This run uses the ASAP7 PDK with modified .lib files. The gates' delay, capacitance and power values were changed, so the results differ from those of the original ASAP7. The other PDK files (.lef, .gds, wire RC) are unchanged.

**config.mk**
```make
export PLATFORM = asap7
export DESIGN_NAME = mips_fetch_stage_flat
export DESIGN_NICKNAME = d
export VERILOG_FILES = /design/src/rtl/mips_fetch_stage_if.sv /design/src/rtl/mips_fetch_stage.sv /design/src/flat_wrapper.sv
export SDC_FILE = /design/constraint.sdc
export NUM_CORES = 1
export LEC_CHECK = 0
export ABC_AREA = 1
export BUFFER_PORTS_ARGS = -buffer_cell BUFx2_ASAP7_75t_R
export CAP_MARGIN = 15
export CORE_MARGIN = 1
export CORE_UTILIZATION = 40
export CORNER = TC
export DETAILED_ROUTE_END_ITERATION = 6
export PLACE_DENSITY = 0.63
export SKIP_LAST_GASP = 1
export SLEW_MARGIN = 0
export SYNTH_ARGS = -nofsm -noshare
export SYNTH_HDL_FRONTEND = slang
export SYNTH_SLANG_ARGS = --single-unit
export TC_NLDM_LIB_FILES = /design/modified/asap7sc7p5t_AO_RVT_TT_nldm_211120.lib /design/modified/asap7sc7p5t_INVBUF_RVT_TT_nldm_220122.lib /design/modified/asap7sc7p5t_OA_RVT_TT_nldm_211120.lib /design/modified/asap7sc7p5t_SIMPLE_RVT_TT_nldm_211120.lib /design/modified/asap7sc7p5t_SEQ_RVT_TT_nldm_220123.lib
export TNS_END_PERCENT = 100
```
**constraint.sdc**
```tcl
# times in ps, capacitances in fF
create_clock -name clk -period 215 [get_ports clk]
set_input_delay 21.5 -clock clk [delete_from_list [all_inputs] [get_ports clk]]
set_output_delay 21.5 -clock clk [all_outputs]
set_load 1 [all_outputs]
```
**src/rtl/mips_fetch_stage_if.sv**
```systemverilog
// rtl/mips_fetch_stage_if.sv - instruction-memory read bus between fetch stage and imem
interface mips_fetch_stage_if #(
    parameter int IMEM_AW = 8
);
    logic [IMEM_AW-1:0] imem_addr;
    logic [31:0]        imem_rdata;

    // Fetch stage drives the word address and consumes the same-cycle read data.
    modport master (
        output imem_addr,
        input  imem_rdata
    );

    // Instruction memory answers the address combinationally.
    modport slave (
        input  imem_addr,
        output imem_rdata
    );
endinterface

```
**src/rtl/mips_fetch_stage.sv**
```systemverilog
// rtl/mips_fetch_stage.sv - MIPS instruction fetch stage with PC and IF/ID pipeline register
module mips_fetch_stage #(
    parameter logic [31:0] RESET_PC = 32'h0000_0000,
    parameter int          IMEM_AW  = 8
) (
    input  logic                clk,
    input  logic                rst,
    input  logic                stall,
    input  logic                redirect,
    input  logic [31:0]         redirect_target,
    mips_fetch_stage_if.master  imem,
    output logic [31:0]         pc,
    output logic [31:0]         if_id_instr,
    output logic [31:0]         if_id_pc_plus4,
    output logic                if_id_valid,
    output logic [15:0]         fetch_count
);

    logic [31:0] pc_plus4;
    logic [31:0] target_aligned;
    logic        accept;

    // The 32-bit add wraps naturally, so 32'hFFFF_FFFC steps to 0.
    assign pc_plus4       = pc + 32'd4;
    // Branch/jump destinations are always forced to a word boundary.
    assign target_aligned = redirect_target & 32'hFFFF_FFFC;
    // A new real instruction enters IF/ID only when nothing redirects or stalls.
    assign accept         = !redirect && !stall;

    // Unregistered word address: out-of-range PCs simply wrap by truncation.
    assign imem.imem_addr = pc[IMEM_AW+1:2];

    // PC register: reset, then redirect, then stall hold, then sequential advance.
    always_ff @(posedge clk) begin
        if (rst) begin
            pc <= RESET_PC;
        end else if (redirect) begin
            pc <= target_aligned;
        end else if (!stall) begin
            pc <= pc_plus4;
        end
    end

    // IF/ID latch: a redirect flushes to a bubble even when a stall is also requested.
    always_ff @(posedge clk) begin
        if (rst) begin
            if_id_instr    <= 32'h0;
            if_id_pc_plus4 <= 32'h0;
            if_id_valid    <= 1'b0;
        end else if (redirect) begin
            if_id_instr    <= 32'h0;
            if_id_pc_plus4 <= 32'h0;
            if_id_valid    <= 1'b0;
        end else if (!stall) begin
            if_id_instr    <= imem.imem_rdata;
            if_id_pc_plus4 <= pc_plus4;
            if_id_valid    <= 1'b1;
        end
    end

    // Saturating count of instructions accepted into IF/ID.
    always_ff @(posedge clk) begin
        if (rst) begin
            fetch_count <= 16'h0;
        end else if (accept && fetch_count != 16'hFFFF) begin
            fetch_count <= fetch_count + 16'd1;
        end
    end

endmodule

```
**src/flat_wrapper.sv**
```systemverilog
// flat-port wrapper written by rule: the top's interface ports become plain ports
module mips_fetch_stage_flat 
#(
    parameter logic [31:0] RESET_PC = 32'h0000_0000,
    parameter int          IMEM_AW  = 8
)
  (clk, rst, stall, redirect, redirect_target, pc, if_id_instr, if_id_pc_plus4, if_id_valid, fetch_count, imem_imem_addr, imem_imem_rdata);
  mips_fetch_stage_if #(.IMEM_AW(IMEM_AW)) imem_i ();
  input  logic clk;
  input  logic rst;
  input  logic stall;
  input  logic redirect;
  input  logic [31:0] redirect_target;
  output logic [31:0] pc;
  output logic [31:0] if_id_instr;
  output logic [31:0] if_id_pc_plus4;
  output logic if_id_valid;
  output logic [15:0] fetch_count;
  output wire logic [$bits(imem_i.imem_addr)-1:0] imem_imem_addr;
  input wire logic [$bits(imem_i.imem_rdata)-1:0] imem_imem_rdata;
  assign imem_imem_addr = imem_i.imem_addr;
  assign imem_i.imem_rdata = imem_imem_rdata;
  mips_fetch_stage #(.RESET_PC(RESET_PC), .IMEM_AW(IMEM_AW)) u_core (.clk(clk), .rst(rst), .stall(stall), .redirect(redirect), .redirect_target(redirect_target), .imem(imem_i), .pc(pc), .if_id_instr(if_id_instr), .if_id_pc_plus4(if_id_pc_plus4), .if_id_valid(if_id_valid), .fetch_count(fetch_count));
endmodule
```
**asap7_excerpts/config.mk**
```make
# From asap7/config.mk (excerpt)
# The design's config.mk overrides what is set with ?=.
export DONT_USE_CELLS          = *x1p*_ASAP7* *xp*_ASAP7*
export DONT_USE_CELLS          += SDF* ICG*
export MIN_ROUTING_LAYER       ?= M2
export MIN_CLK_ROUTING_LAYER   ?= M4
export MAX_ROUTING_LAYER       ?= M7
```
**asap7_excerpts/tech.lef**
```lef
# From asap7/lef/asap7_tech_1x_201209.lef (excerpt)
LAYER M2
  TYPE ROUTING ;
  DIRECTION HORIZONTAL ;
  WIDTH 0.018 ;
  PITCH 0.045 0.036 ;
END M2
LAYER M3
  TYPE ROUTING ;
  DIRECTION VERTICAL ;
  PITCH 0.036 ;
  WIDTH 0.018 ;
END M3
LAYER M4
  TYPE ROUTING ;
  DIRECTION HORIZONTAL ;
  PITCH 0.048 ;
  WIDTH 0.024 ;
END M4
LAYER M5
  TYPE ROUTING ;
  DIRECTION VERTICAL ;
  PITCH 0.048 ;
  WIDTH 0.024 ;
END M5
LAYER M6
  TYPE ROUTING ;
  DIRECTION HORIZONTAL ;
  PITCH 0.064 ;
  WIDTH 0.032 ;
END M6
LAYER M7
  TYPE ROUTING ;
  DIRECTION VERTICAL ;
  PITCH 0.064 ;
  WIDTH 0.032 ;
  TYPE ROUTING ;
  DIRECTION VERTICAL ;
END M7
# From asap7/lef/asap7sc7p5t_28_R_1x_220121a.lef (excerpt)
SITE asap7sc7p5t
  CLASS CORE ;
  SIZE 0.054 BY 0.270 ;
END asap7sc7p5t
```
**asap7_excerpts/setRC.tcl**
```tcl
# From asap7/setRC.tcl (excerpt)
# kohm/um and fF/um, for estimates until the routed wires are extracted.
set_layer_rc -layer M2 -resistance 4.62311E-02 -capacitance 1.84542E-01
set_layer_rc -layer M3 -resistance 3.63251E-02 -capacitance 1.53955E-01
set_layer_rc -layer M4 -resistance 2.03083E-02 -capacitance 1.89434E-01
set_layer_rc -layer M5 -resistance 1.93005E-02 -capacitance 1.71593E-01
set_layer_rc -layer M6 -resistance 1.18619E-02 -capacitance 1.76146E-01
set_layer_rc -layer M7 -resistance 1.25311E-02 -capacitance 1.47030E-01
set_wire_rc -signal -resistance 3.23151E-02 -capacitance 1.73323E-01
set_wire_rc -clock -resistance 5.13971E-02 -capacitance 1.44549E-01
```
**asap7_excerpts/modified/cells.lib**
```liberty
/* Modified .lib (not the original ASAP7 values) */
/* An excerpt, not the whole library; the values are the modified ones that the flow read. It holds,
   for a selection of cell families, the type with the most total area after synthesis. It also
   covers part of the worst setup path after synthesis. Some of that path's arcs have their delay
   table, with only the index points near the path's slews and loads. The other tables are samples,
   cut to their first index points. Units and nominal conditions, the same in each file, are given
   once. Everything else is left out. */
/* /design/modified/asap7sc7p5t_AO_RVT_TT_nldm_211120.lib (modified) */
library (asap7sc7p5t_AO_RVT_TT_nldm_211120) {
  delay_model : table_lookup;
  capacitive_load_unit (1,ff);
  leakage_power_unit : "1pW";
  time_unit : "1ps";
  voltage_unit : "1V";
  input_threshold_pct_fall : 50;
  input_threshold_pct_rise : 50;
  nom_voltage : 0.7;
  output_threshold_pct_fall : 50;
  output_threshold_pct_rise : 50;
  slew_lower_threshold_pct_fall : 10;
  slew_lower_threshold_pct_rise : 10;
  slew_upper_threshold_pct_fall : 90;
  slew_upper_threshold_pct_rise : 90;
  lu_table_template (delay_template_7x7_x1) {
    variable_1 : input_net_transition;
    variable_2 : total_output_net_capacitance;
  }
  cell (AO22x1_ASAP7_75t_R) {
    area : 0.13122;
    leakage_power () {
      value : 59.2245;
    }
    pin (Y) {
      direction : output;
      function : "(A1 * A2) + (B1 * B2)";
      max_capacitance : 46.08;
      timing () {
        related_pin : "A1";
        timing_sense : positive_unate;
        timing_type : combinational;
        cell_rise (delay_template_7x7_x1) {
          index_1 ("5, 10");
          index_2 ("0.72, 1.44");
          values ( \
            "22.7541, 26.6398", \
            "24.0359, 27.9188" \
          );
        }
      }
    }
    pin (A1) {
      direction : input;
      capacitance : 0.41808;
    }
    pin (A2) {
      direction : input;
      capacitance : 0.457605;
    }
    pin (B1) {
      direction : input;
      capacitance : 0.444564;
    }
    pin (B2) {
      direction : input;
      capacitance : 0.474255;
    }
  }
}
/* /design/modified/asap7sc7p5t_INVBUF_RVT_TT_nldm_220122.lib (modified) */
library (asap7sc7p5t_INVBUF_RVT_TT_nldm_211120) {
  lu_table_template (delay_template_7x7_x1) {
    variable_1 : input_net_transition;
    variable_2 : total_output_net_capacitance;
  }
  cell (BUFx2_ASAP7_75t_R) {
    area : 0.0729;
    leakage_power () {
      value : 58.6632;
    }
    pin (Y) {
      direction : output;
      function : "A";
      max_capacitance : 92.16;
    }
    pin (A) {
      direction : input;
      capacitance : 0.448794;
    }
  }
  cell (BUFx6f_ASAP7_75t_R) {
    area : 0.1458;
    pin (Y) {
      direction : output;
      function : "A";
      max_capacitance : 184.32;
      timing () {
        related_pin : "A";
        timing_sense : positive_unate;
        timing_type : combinational;
        cell_fall (delay_template_7x7_x1) {
          index_1 ("20, 40");
          index_2 ("2.88, 5.76, 11.52");
          values ( \
            "18.2839, 20.1919, 23.4322", \
            "23.4554, 25.458, 28.8109" \
          );
        }
      }
    }
    pin (A) {
      direction : input;
      capacitance : 1.01041;
    }
  }
  cell (INVx1_ASAP7_75t_R) {
    area : 0.04374;
    leakage_power () {
      value : 30.1837;
    }
    pin (Y) {
      direction : output;
      function : "!A";
      max_capacitance : 46.08;
      timing () {
        related_pin : "A";
        timing_sense : negative_unate;
        timing_type : combinational;
        cell_rise (delay_template_7x7_x1) {
          index_1 ("5, 10");
          index_2 ("0.72, 1.44");
          values ( \
            "5.73293, 8.16824", \
            "7.22047, 9.6412" \
          );
        }
      }
    }
    pin (A) {
      direction : input;
      capacitance : 0.607529;
    }
  }
}
/* /design/modified/asap7sc7p5t_OA_RVT_TT_nldm_211120.lib (modified) */
library (asap7sc7p5t_OA_RVT_TT_nldm_211120) {
  lu_table_template (delay_template_7x7_x1) {
    variable_1 : input_net_transition;
    variable_2 : total_output_net_capacitance;
  }
  power_lut_template (power_template_7x7_x1) {
    variable_1 : input_transition_time;
    variable_2 : total_output_net_capacitance;
  }
  cell (OA21x2_ASAP7_75t_R) {
    area : 0.10206;
    leakage_power () {
      value : 97.8021;
    }
    pin (Y) {
      direction : output;
      function : "(A1 * B) + (A2 * B)";
      max_capacitance : 92.16;
      internal_power () {
        related_pin : "B";
        when : "(!A1 * A2)";
        rise_power (power_template_7x7_x1) {
          index_1 ("5, 10");
          index_2 ("1.44, 2.88, 5.76");
          values ( \
            "0.121859, 0.127747, 0.133722", \
            "0.119261, 0.124972, 0.131099" \
          );
        }
      }
    }
    pin (A1) {
      direction : input;
      capacitance : 0.610152;
    }
    pin (A2) {
      direction : input;
      capacitance : 0.64338;
    }
    pin (B) {
      direction : input;
      capacitance : 0.629919;
    }
  }
  cell (OAI21x1_ASAP7_75t_R) {
    area : 0.11664;
    pin (Y) {
      direction : output;
      function : "(!A1 * !A2) + (!B)";
      max_capacitance : 46.08;
      timing () {
        related_pin : "A2";
        timing_sense : negative_unate;
        timing_type : combinational;
        cell_fall (delay_template_7x7_x1) {
          index_1 ("20, 40, 80");
          index_2 ("2.88, 5.76");
          values ( \
            "16.2457, 23.7094", \
            "19.9977, 28.1195", \
            "25.5563, 35.1963" \
          );
        }
      }
    }
    pin (A1) {
      direction : input;
      capacitance : 1.22364;
    }
    pin (A2) {
      direction : input;
      capacitance : 1.04775;
    }
    pin (B) {
      direction : input;
      capacitance : 1.37576;
    }
  }
}
/* /design/modified/asap7sc7p5t_SIMPLE_RVT_TT_nldm_211120.lib (modified) */
library (asap7sc7p5t_SIMPLE_RVT_TT_nldm_211120) {
  lu_table_template (delay_template_7x7_x1) {
    variable_1 : input_net_transition;
    variable_2 : total_output_net_capacitance;
  }
  power_lut_template (power_template_7x7_x1) {
    variable_1 : input_transition_time;
    variable_2 : total_output_net_capacitance;
  }
  cell (AND2x2_ASAP7_75t_R) {
    area : 0.08748;
    leakage_power () {
      value : 107.846;
    }
    pin (Y) {
      direction : output;
      function : "(A * B)";
      max_capacitance : 92.16;
      timing () {
        related_pin : "A";
        timing_sense : positive_unate;
        timing_type : combinational;
        cell_rise (delay_template_7x7_x1) {
          index_1 ("5, 10, 20");
          index_2 ("1.44, 2.88, 5.76");
          values ( \
            "15.5011, 18.3594, 23.3256", \
            "16.4673, 19.3171, 24.3024", \
            "18.3089, 21.1538, 26.1263" \
          );
        }
      }
    }
    pin (A) {
      direction : input;
      capacitance : 0.381828;
    }
    pin (B) {
      direction : input;
      capacitance : 0.415794;
    }
  }
  cell (NAND2x1_ASAP7_75t_R) {
    area : 0.08748;
    leakage_power () {
      value : 46.5301;
    }
    pin (Y) {
      direction : output;
      function : "(!A) + (!B)";
      max_capacitance : 46.08;
    }
    pin (A) {
      direction : input;
      capacitance : 0.821852;
    }
    pin (B) {
      direction : input;
      capacitance : 0.821975;
    }
  }
  cell (NAND2x2_ASAP7_75t_R) {
    area : 0.1458;
    pin (Y) {
      direction : output;
      function : "(!A) + (!B)";
      max_capacitance : 92.16;
      timing () {
        related_pin : "B";
        timing_sense : negative_unate;
        timing_type : combinational;
        cell_rise (delay_template_7x7_x1) {
          index_1 ("10, 20, 40");
          index_2 ("2.88, 5.76, 11.52, 23.04");
          values ( \
            "12.1446, 17.4924, 28.0458, 48.8753", \
            "15.3966, 20.7493, 31.2568, 52.2152", \
            "20.6082, 27.3747, 38.2307, 58.9994" \
          );
        }
      }
    }
    pin (A) {
      direction : input;
      capacitance : 1.5953;
    }
    pin (B) {
      direction : input;
      capacitance : 1.6928;
    }
  }
  cell (NOR2x1_ASAP7_75t_R) {
    area : 0.08748;
    leakage_power () {
      value : 41.852;
    }
    pin (Y) {
      direction : output;
      function : "(!A * !B)";
      max_capacitance : 46.08;
      timing () {
        related_pin : "A";
        timing_sense : negative_unate;
        timing_type : combinational;
        cell_fall (delay_template_7x7_x1) {
          index_1 ("20, 40");
          index_2 ("1.44, 2.88");
          values ( \
            "12.4844, 16.1859", \
            "16.7123, 21.3294" \
          );
        }
      }
      timing () {
        related_pin : "B";
        timing_sense : negative_unate;
        timing_type : combinational;
        cell_fall (delay_template_7x7_x1) {
          index_1 ("10, 20");
          index_2 ("0.72, 1.44, 2.88");
          values ( \
            "6.88628, 8.77169, 12.498", \
            "8.8784, 11.2739, 15.0989" \
          );
        }
      }
      internal_power () {
        related_pin : "B";
        rise_power (power_template_7x7_x1) {
          index_1 ("5, 10");
          index_2 ("0.72, 1.44, 2.88");
          values ( \
            "0.180184, 0.183715, 0.186253", \
            "0.174472, 0.179905, 0.181412" \
          );
        }
      }
    }
    pin (A) {
      direction : input;
      capacitance : 0.871183;
    }
    pin (B) {
      direction : input;
      capacitance : 0.884947;
    }
  }
  cell (OR3x1_ASAP7_75t_R) {
    area : 0.08748;
    leakage_power () {
      value : 61.2476;
    }
    pin (Y) {
      direction : output;
      function : "(A) + (B) + (C)";
      max_capacitance : 46.08;
      timing () {
        related_pin : "A";
        timing_sense : positive_unate;
        timing_type : combinational;
        cell_rise (delay_template_7x7_x1) {
          index_1 ("5, 10, 20");
          index_2 ("0.72, 1.44");
          values ( \
            "14.236, 17.5105", \
            "16.029, 19.2973", \
            "19.1053, 22.3815" \
          );
        }
      }
    }
    pin (A) {
      direction : input;
      capacitance : 0.621084;
    }
    pin (B) {
      direction : input;
      capacitance : 0.580715;
    }
    pin (C) {
      direction : input;
      capacitance : 0.581015;
    }
  }
  cell (TIELOx1_ASAP7_75t_R) {
    area : 0.04374;
    leakage_power () {
      value : 0.711904;
    }
    pin (L) {
      direction : output;
      function : "0";
    }
  }
  cell (XOR2x2_ASAP7_75t_R) {
    area : 0.16038;
    leakage_power () {
      value : 150.756;
    }
    pin (Y) {
      direction : output;
      function : "(A * !B) + (!A * B)";
      max_capacitance : 92.16;
      timing () {
        related_pin : "A";
        timing_sense : positive_unate;
        timing_type : combinational;
        when : "!B";
        cell_rise (delay_template_7x7_x1) {
          index_1 ("5, 10, 20");
          index_2 ("1.44, 2.88");
          values ( \
            "17.246, 20.1708", \
            "18.1491, 21.072", \
            "19.8237, 22.7329" \
          );
        }
      }
    }
    pin (A) {
      direction : input;
      capacitance : 0.819545;
    }
    pin (B) {
      direction : input;
      capacitance : 0.865108;
    }
  }
}
/* /design/modified/asap7sc7p5t_SEQ_RVT_TT_nldm_220123.lib (modified) */
library (asap7sc7p5t_SEQ_RVT_TT_nldm_220123) {
  lu_table_template (delay_template_7x7) {
    variable_1 : input_net_transition;
    variable_2 : total_output_net_capacitance;
  }
  power_lut_template (passive_power_template_7x1) {
    variable_1 : input_transition_time;
  }
  cell (DFFHQNx1_ASAP7_75t_R) {
    area : 0.2916;
    leakage_power () {
      value : 179.195;
    }
    pin (QN) {
      direction : output;
      function : "IQN";
      max_capacitance : 46.08;
      timing () {
        related_pin : "CLK";
        timing_sense : non_unate;
        timing_type : rising_edge;
        cell_rise (delay_template_7x7) {
          index_1 ("5, 10");
          index_2 ("0.72, 1.44, 2.88");
          values ( \
            "36.1019, 39.854, 45.9651", \
            "37.4307, 41.1871, 47.2994" \
          );
        }
      }
    }
    pin (CLK) {
      direction : input;
      capacitance : 0.52221;
      internal_power () {
        when : "(!D * !QN)";
        fall_power (passive_power_template_7x1) {
          index_1 ("5, 10, 20");
          values ( \
            "0.338564, 0.336539, 0.333059" \
          );
        }
      }
    }
    pin (D) {
      direction : input;
      capacitance : 0.614704;
    }
    ff (IQN,IQNN) {
      clocked_on : "CLK";
      next_state : "!D";
    }
  }
}
```
Results with the modified .lib:
* Yosys cells after proc, flatten, opt, wreduce, memory -nomap -nowiden
Index checks and enable logic that the tools add are counted.
Widths: inputs -> output; s select.
** Storage, ports and cells
- Bits of input ports :: 68
- Logic and storage cells :: 17
- Register bits :: 113
** Cells by class
- Equality and inequality tests :: 2
- Add/sub/neg operators :: 2
- Muxes and demuxes :: 2
- Reductions and logical operators :: 5
** Operator list (number)
- $mux 32 :: 2
- $add 32x3->32 const B :: 1
- $add 16x1->16 const B :: 1
- $ne 16x16->1 const B :: 1
- $logic_and 1x1->1 :: 2
- $logic_not 1->1 :: 2
- $ne 2x1->1 const B :: 1
- $reduce_or 2->1 :: 1

* Depth between registers and ports, before layout
- Depth after elaboration :: 3
- Gate-level depth with buffers :: 9
- Depth with buffers taken out :: 9

* Worst setup path after synthesis
Ideal clock, no wire load.
- Path kind :: register -> register
- From :: reg u_core.fetch_count[2]
- To :: reg u_core.fetch_count[6]
- Period minus slack after synthesis :: 193.4 ps
- Buffers on the path :: 1
- Setup time :: 12.0 ps
- Setup slack :: 21.6 ps
- Stages on the path, launching flop included :: 10
- Arrival time :: 181.4 ps
- Data required time :: 203.0 ps
- Cells stage by stage :: DFFHQNx1 NOR2x1 NAND2x2 NOR3x2 NAND2x2 OAI21x1 BUFx6f NOR2x1 NOR2x1 NOR2x2
** On the way
- Word-level cells in the longest chain between the ends :: 2
- Elaborated cells on any way between the ends :: 3
- Classes of those cells :: 1 x add/sub; 1 x eq/ne; 1 x reduce/logical
** Ends and longest elaborated chain
- start, declared :: line mips_fetch_stage.sv:16 : output logic [15:0] fetch_count
- start signal, assigned :: line mips_fetch_stage.sv:66 : fetch_count <= fetch_count + 16'd1;
- branches (longest 2 deep; another with $add 16x1->16)
Parallel ways; which one is timed is not known.
A chain may end at the register's enable or synchronous reset.

* Worst setup path in the final report
- From :: reg u_core.pc[3]
- To :: reg u_core.if_id_pc_plus4[20]
** On the way
- Word-level cells in the longest chain between the ends :: 1
** Ends and longest elaborated chain
- start, declared :: line mips_fetch_stage.sv:12 : output logic [31:0] pc,
- start signal, assigned :: line mips_fetch_stage.sv:38 : pc <= target_aligned;
- start signal, assigned :: line mips_fetch_stage.sv:40 : pc <= pc_plus4;
- $add 32x3->32 :: line mips_fetch_stage.sv:24 : assign pc_plus4 = pc + 32'd4;
- end signal, assigned :: line mips_fetch_stage.sv:56 : if_id_pc_plus4 <= pc_plus4;
- end, declared :: line mips_fetch_stage.sv:14 : output logic [31:0] if_id_pc_plus4,
Every way passes these cells.

* Cells and area after synthesis, for the excerpt's cell types
** Instances and area
- DFFHQNx1 :: number 109, area 31.784 um^2
- NOR2x1 :: number 163, area 14.259 um^2
- OA21x2 :: number 88, area 8.981 um^2
- INVx1 :: number 121, area 5.293 um^2
- NAND2x1 :: number 51, area 4.461 um^2
- AO22x1 :: number 30, area 3.937 um^2
- BUFx2 :: number 43, area 3.135 um^2
- XOR2x2 :: number 14, area 2.245 um^2
- OAI21x1 :: number 14, area 1.633 um^2
- NAND2x2 :: number 5, area 0.729 um^2
- AND2x2 :: number 8, area 0.700 um^2
- BUFx6f :: number 1, area 0.146 um^2
- OR3x1 :: number 1, area 0.087 um^2
- TIELOx1 :: number 1, area 0.044 um^2
- types not in the excerpt (11) :: number 91, area 10.512 um^2
- total :: number 740, area 87.947 um^2

* Worst setup path after synthesis, arc by arc
Ideal clock, no wire load.
** Start of the path
- Path kind :: register -> register
- Clock arrival at the launching flip-flop :: 0.0 ps
** Arcs
- DFFHQNx1 :: pins CLK->QN, edges rise->rise, input slew 0.0 ps, fanout 3, load capacitance 2.51 fF, arc delay 43.1 ps, arrival at the output 43.1 ps
- NOR2x1 :: pins A->Y, edges rise->fall, input slew 26.2 ps, fanout 1, load capacitance 1.69 fF, arc delay 14.5 ps, arrival at the output 57.6 ps
- NAND2x2 :: pins B->Y, edges fall->rise, input slew 15.5 ps, fanout 6, load capacitance 6.45 fF, arc delay 20.5 ps, arrival at the output 78.1 ps
- NOR3x2 :: pins A->Y, edges rise->fall, input slew 32.2 ps, fanout 4, load capacitance 3.84 fF, arc delay 16.3 ps, arrival at the output 94.4 ps
- NAND2x2 :: pins B->Y, edges fall->rise, input slew 18.7 ps, fanout 4, load capacitance 4.56 fF, arc delay 18.1 ps, arrival at the output 112.5 ps
- OAI21x1 :: pins A2->Y, edges rise->fall, input slew 24.6 ps, fanout 4, load capacitance 3.66 fF, arc delay 19.2 ps, arrival at the output 131.6 ps
- BUFx6f :: pins A->Y, edges fall->fall, input slew 26.6 ps, fanout 10, load capacitance 9.82 fF, arc delay 24.2 ps, arrival at the output 155.9 ps
- NOR2x1 :: pins B->Y, edges fall->rise, input slew 13.9 ps, fanout 1, load capacitance 0.88 fF, arc delay 8.7 ps, arrival at the output 164.6 ps
- NOR2x1 :: pins B->Y, edges rise->fall, input slew 10.8 ps, fanout 1, load capacitance 1.78 fF, arc delay 9.8 ps, arrival at the output 174.4 ps
- NOR2x2 :: pins B->Y, edges fall->rise, input slew 14.7 ps, fanout 1, load capacitance 0.61 fF, arc delay 7.0 ps, arrival at the output 181.4 ps
** End of the path
- Arrival time :: 181.4 ps
- Data required time :: 203.0 ps
- Setup slack :: 21.6 ps

Results with the modified .lib:
==> flow_summary.toml <==
[clocking]
postCtsSetupRepairBufs = 0
clk_pin_slew_worst_paths_ps = 31
htree_levels = 3
cts_resized = 0
cts_buffer_depth = 2
clockRootBuffer = "BUFx4"
cts_buffers = 9
cts_sinks = 109
clock_latency_ps = 59
cts_tree = "done"

[global_routing]
use_m2_pct = 20.2
first_global_vias = 6263
grt_max_degree = 67
track_usage_pct = 8.60
gr-total-overflow = 0
grt_pass1_wl_mm = 3.12
grtUsagem3_pct = 16.2
use_m4_pct = 3.41
busiest_layer = "M2"

[setup_path]
crit_family = "simple AND/OR/NAND/NOR gates"
path_common_cell = "NOR2x1"
path_cells = "NOR2x2 -> NAND2x1 -> NOR2x1 -> NAND2x1 -> NOR2x1 -> NOR2x1 -> OA21x2 -> NOR2x1"
start_kind = "flip-flop"
critPathKind = "flip-flop to flip-flop"
r2r_setup_slack_ps = 13
cpPeakStageDelay_ps = 54
critPathRequiredTime_ps = 272
worst_path_max_delay_cell = "DFFHQNx1"
critPathMaxFanout = 5
cp-end-kind = "flip-flop"
critPathBufInv = 0
worstPathArrival_ps = 260

[power]
ir_worst_vdd_mv = 3.79
leakage_nw = 53.7
power_density_nw_per_um2 = 8300

[floorplanning]
core-area_sq_um = 216
start_util_pct = 40.8
die_y_um = 16.8
die_area_sq_um = 283
rows = 54
pin_count = 189
die_w_um = 16.8

[sta]
rsz0062_at_grt = "no"
setup_violations = 0
maxSlewViolCount = 0
tns_ps = 0
worst_pin_slew_ps = 85.5
timing.final.crit_share_pct = 94.1
hold_viol_final = 0
fmax_mhz = 4940
fin_crit_ps = 202
slew_headroom_pct = 73.3
clock_skew_ps = 5.22

[layout]
drive_gt1_share_pct = 42.8
fin_util_pct = 50.8
mostFrequentLayoutCell = "BUFx2"
final_cell_mix = "240 x BUFx2, 163 x NOR2x1, 120 x INVx1, 109 x DFFHQNx1, 88 x OA21x2"
syn_to_final_growth_pct = 24.6
diodes = 0
num-nets-final = 1030

[drt]
postRouteAntennaNets = 0
via_count = 6619
wl_m2_um = 853
drc_errors = 0
routedWlPerCell_um = 1.89
drt-vias-per-instance = 6.16
drt_iter0_drc = 112
route.m3.wl_um = 909
dr_wl_m4_um = 185
wirelength_mm = 2.03
firstDrtPassIters = 3

[placed_design]
dpl.hpwl_mm = 1.52
gp_congestion = 0.561
port_buffers = 182

[synthesis]
syn_area_per_cell_sq_um = 0.119
ys_seq_area_share_pct = 36.1
yosys_warnings = 1
synth_area_leaders = "DFFHQNx1 36%, NOR2x1 16%, OA21x2 10%"
netlist_instances = 740
netlist_area_sq_um = 87.9
yosysTopAreaCell = "DFFHQNx1"
synth_top_cell_area_share_pct = 36.1
ys_seq_elements = 109
synth.distinct_cells = 25

[outcome]
outcome = "completed"

[flow_run]
max-cap-violations = 0

[worst_hold_path]
min_path_type = "input pin to flip-flop"
[worst register-to-register path, stage by stage, from the launching register on]
cell	delay (ps)
DFFHQNx1	54
NOR2x2	18
NAND2x1	16
NOR2x1	15
NAND2x1	28
NOR2x1	22
NOR2x1	15
OA21x2	25
NOR2x1	8
[through the flow]
stage                     total power [mW]  setup slack [ps]  std cells  hold WS, ps  area [sq um]
after floorplan                      0.530              21.6        743         40.1          88.1
after global placement               0.581              17.5       1001         53.1           103
after detailed placement             0.581              16.5       1001         53.1           103
after CTS                            0.916              12.6       1065        0.943           109
after global routing                 0.948              5.40       1075        0.198           110
final                                0.909              12.8       1075         3.99           110
[sequential cells by signal, indices dropped and copies added (netlist names)]
register and cells:
u_core.fetch_count 16, u_core.if_id_instr 32, u_core.if_id_pc_plus4 30, u_core.if_id_valid 1
u_core.pc 30
[power breakdown]
| part | internal [mW] | total, mW | switching, mW |
|---|---|---|---|
| registers | 0.368 | 0.384 | 0.0165 |
| logic | 0.0806 | 0.193 | 0.113 |
| clock network | 0.0922 | 0.332 | 0.240 |
[kinds of logic after synthesis]
group / count (synthesis) / share of synthesized area, %
flops: 109 / 36.1
simple gates: 264 / 29.1
compound gates: 177 / 21.6
other cells: 1 / 0.0497
buf+inv: 175 / 10.5
xor+xnor: 14 / 2.55
[what timing repair did]
item / CTS / global route
hold buffers: 48 / 10
setup endpoints to repair: 0 / 0
endpoints found under the hold margin: 51 / 10
[cell usage after synthesis]
library cell,instances
AO21x1,27
NAND2x2,5
TIELOx1,1
XOR2x2,14
BUFx3,2
OAI21x1,14
NOR2x2,10
INVx2,7
BUFx6f,1
DFFHQNx1,109
AO22x1,30
NOR2x1,163
AOI21x1,9
OA211x2,9
INVx3,1
OA21x2,88
OR3x1,1
INVx1,121
AND2x2,8
NAND3x1,1
NOR3x1,19
NOR3x2,1
BUFx2,43
NAND2x1,51
AND3x1,5
[per-layer routing]
layer	share of wire [%]	vias up
M4	9.1	98
M7	0	-
M1	-	2729
M2	42	3464
M3	45	328
M5	3.9	0
M6	0	0
[final cells by class]
type | count | area [sq um]
Timing Repair Buffer | 254 | 19.1
Tap cell | 108 | 3.15
Multi-Input combinational cell | 455 | 46.9
Inverter | 129 | 5.79
Tie cell | 4 | 0.175
Fill cell | 1231 | 106
Sequential cell | 109 | 31.8
Clock inverter | 5 | 1.20
Clock buffer | 11 | 1.44
[path summary, 6_finish.rpt]
check / from / to / cells past startpoint
worst min register to register: u_core.fetch_count[10] / u_core.fetch_count[10] / 3
worst min-delay path: redirect_target[15] / u_core.pc[15] / 3
worst max register to register: u_core.pc[3] / u_core.if_id_pc_plus4[20] / 8
worst max-delay path: u_core.pc[3] / u_core.if_id_pc_plus4[20] / 8
(Power assumes the default switching activity.)
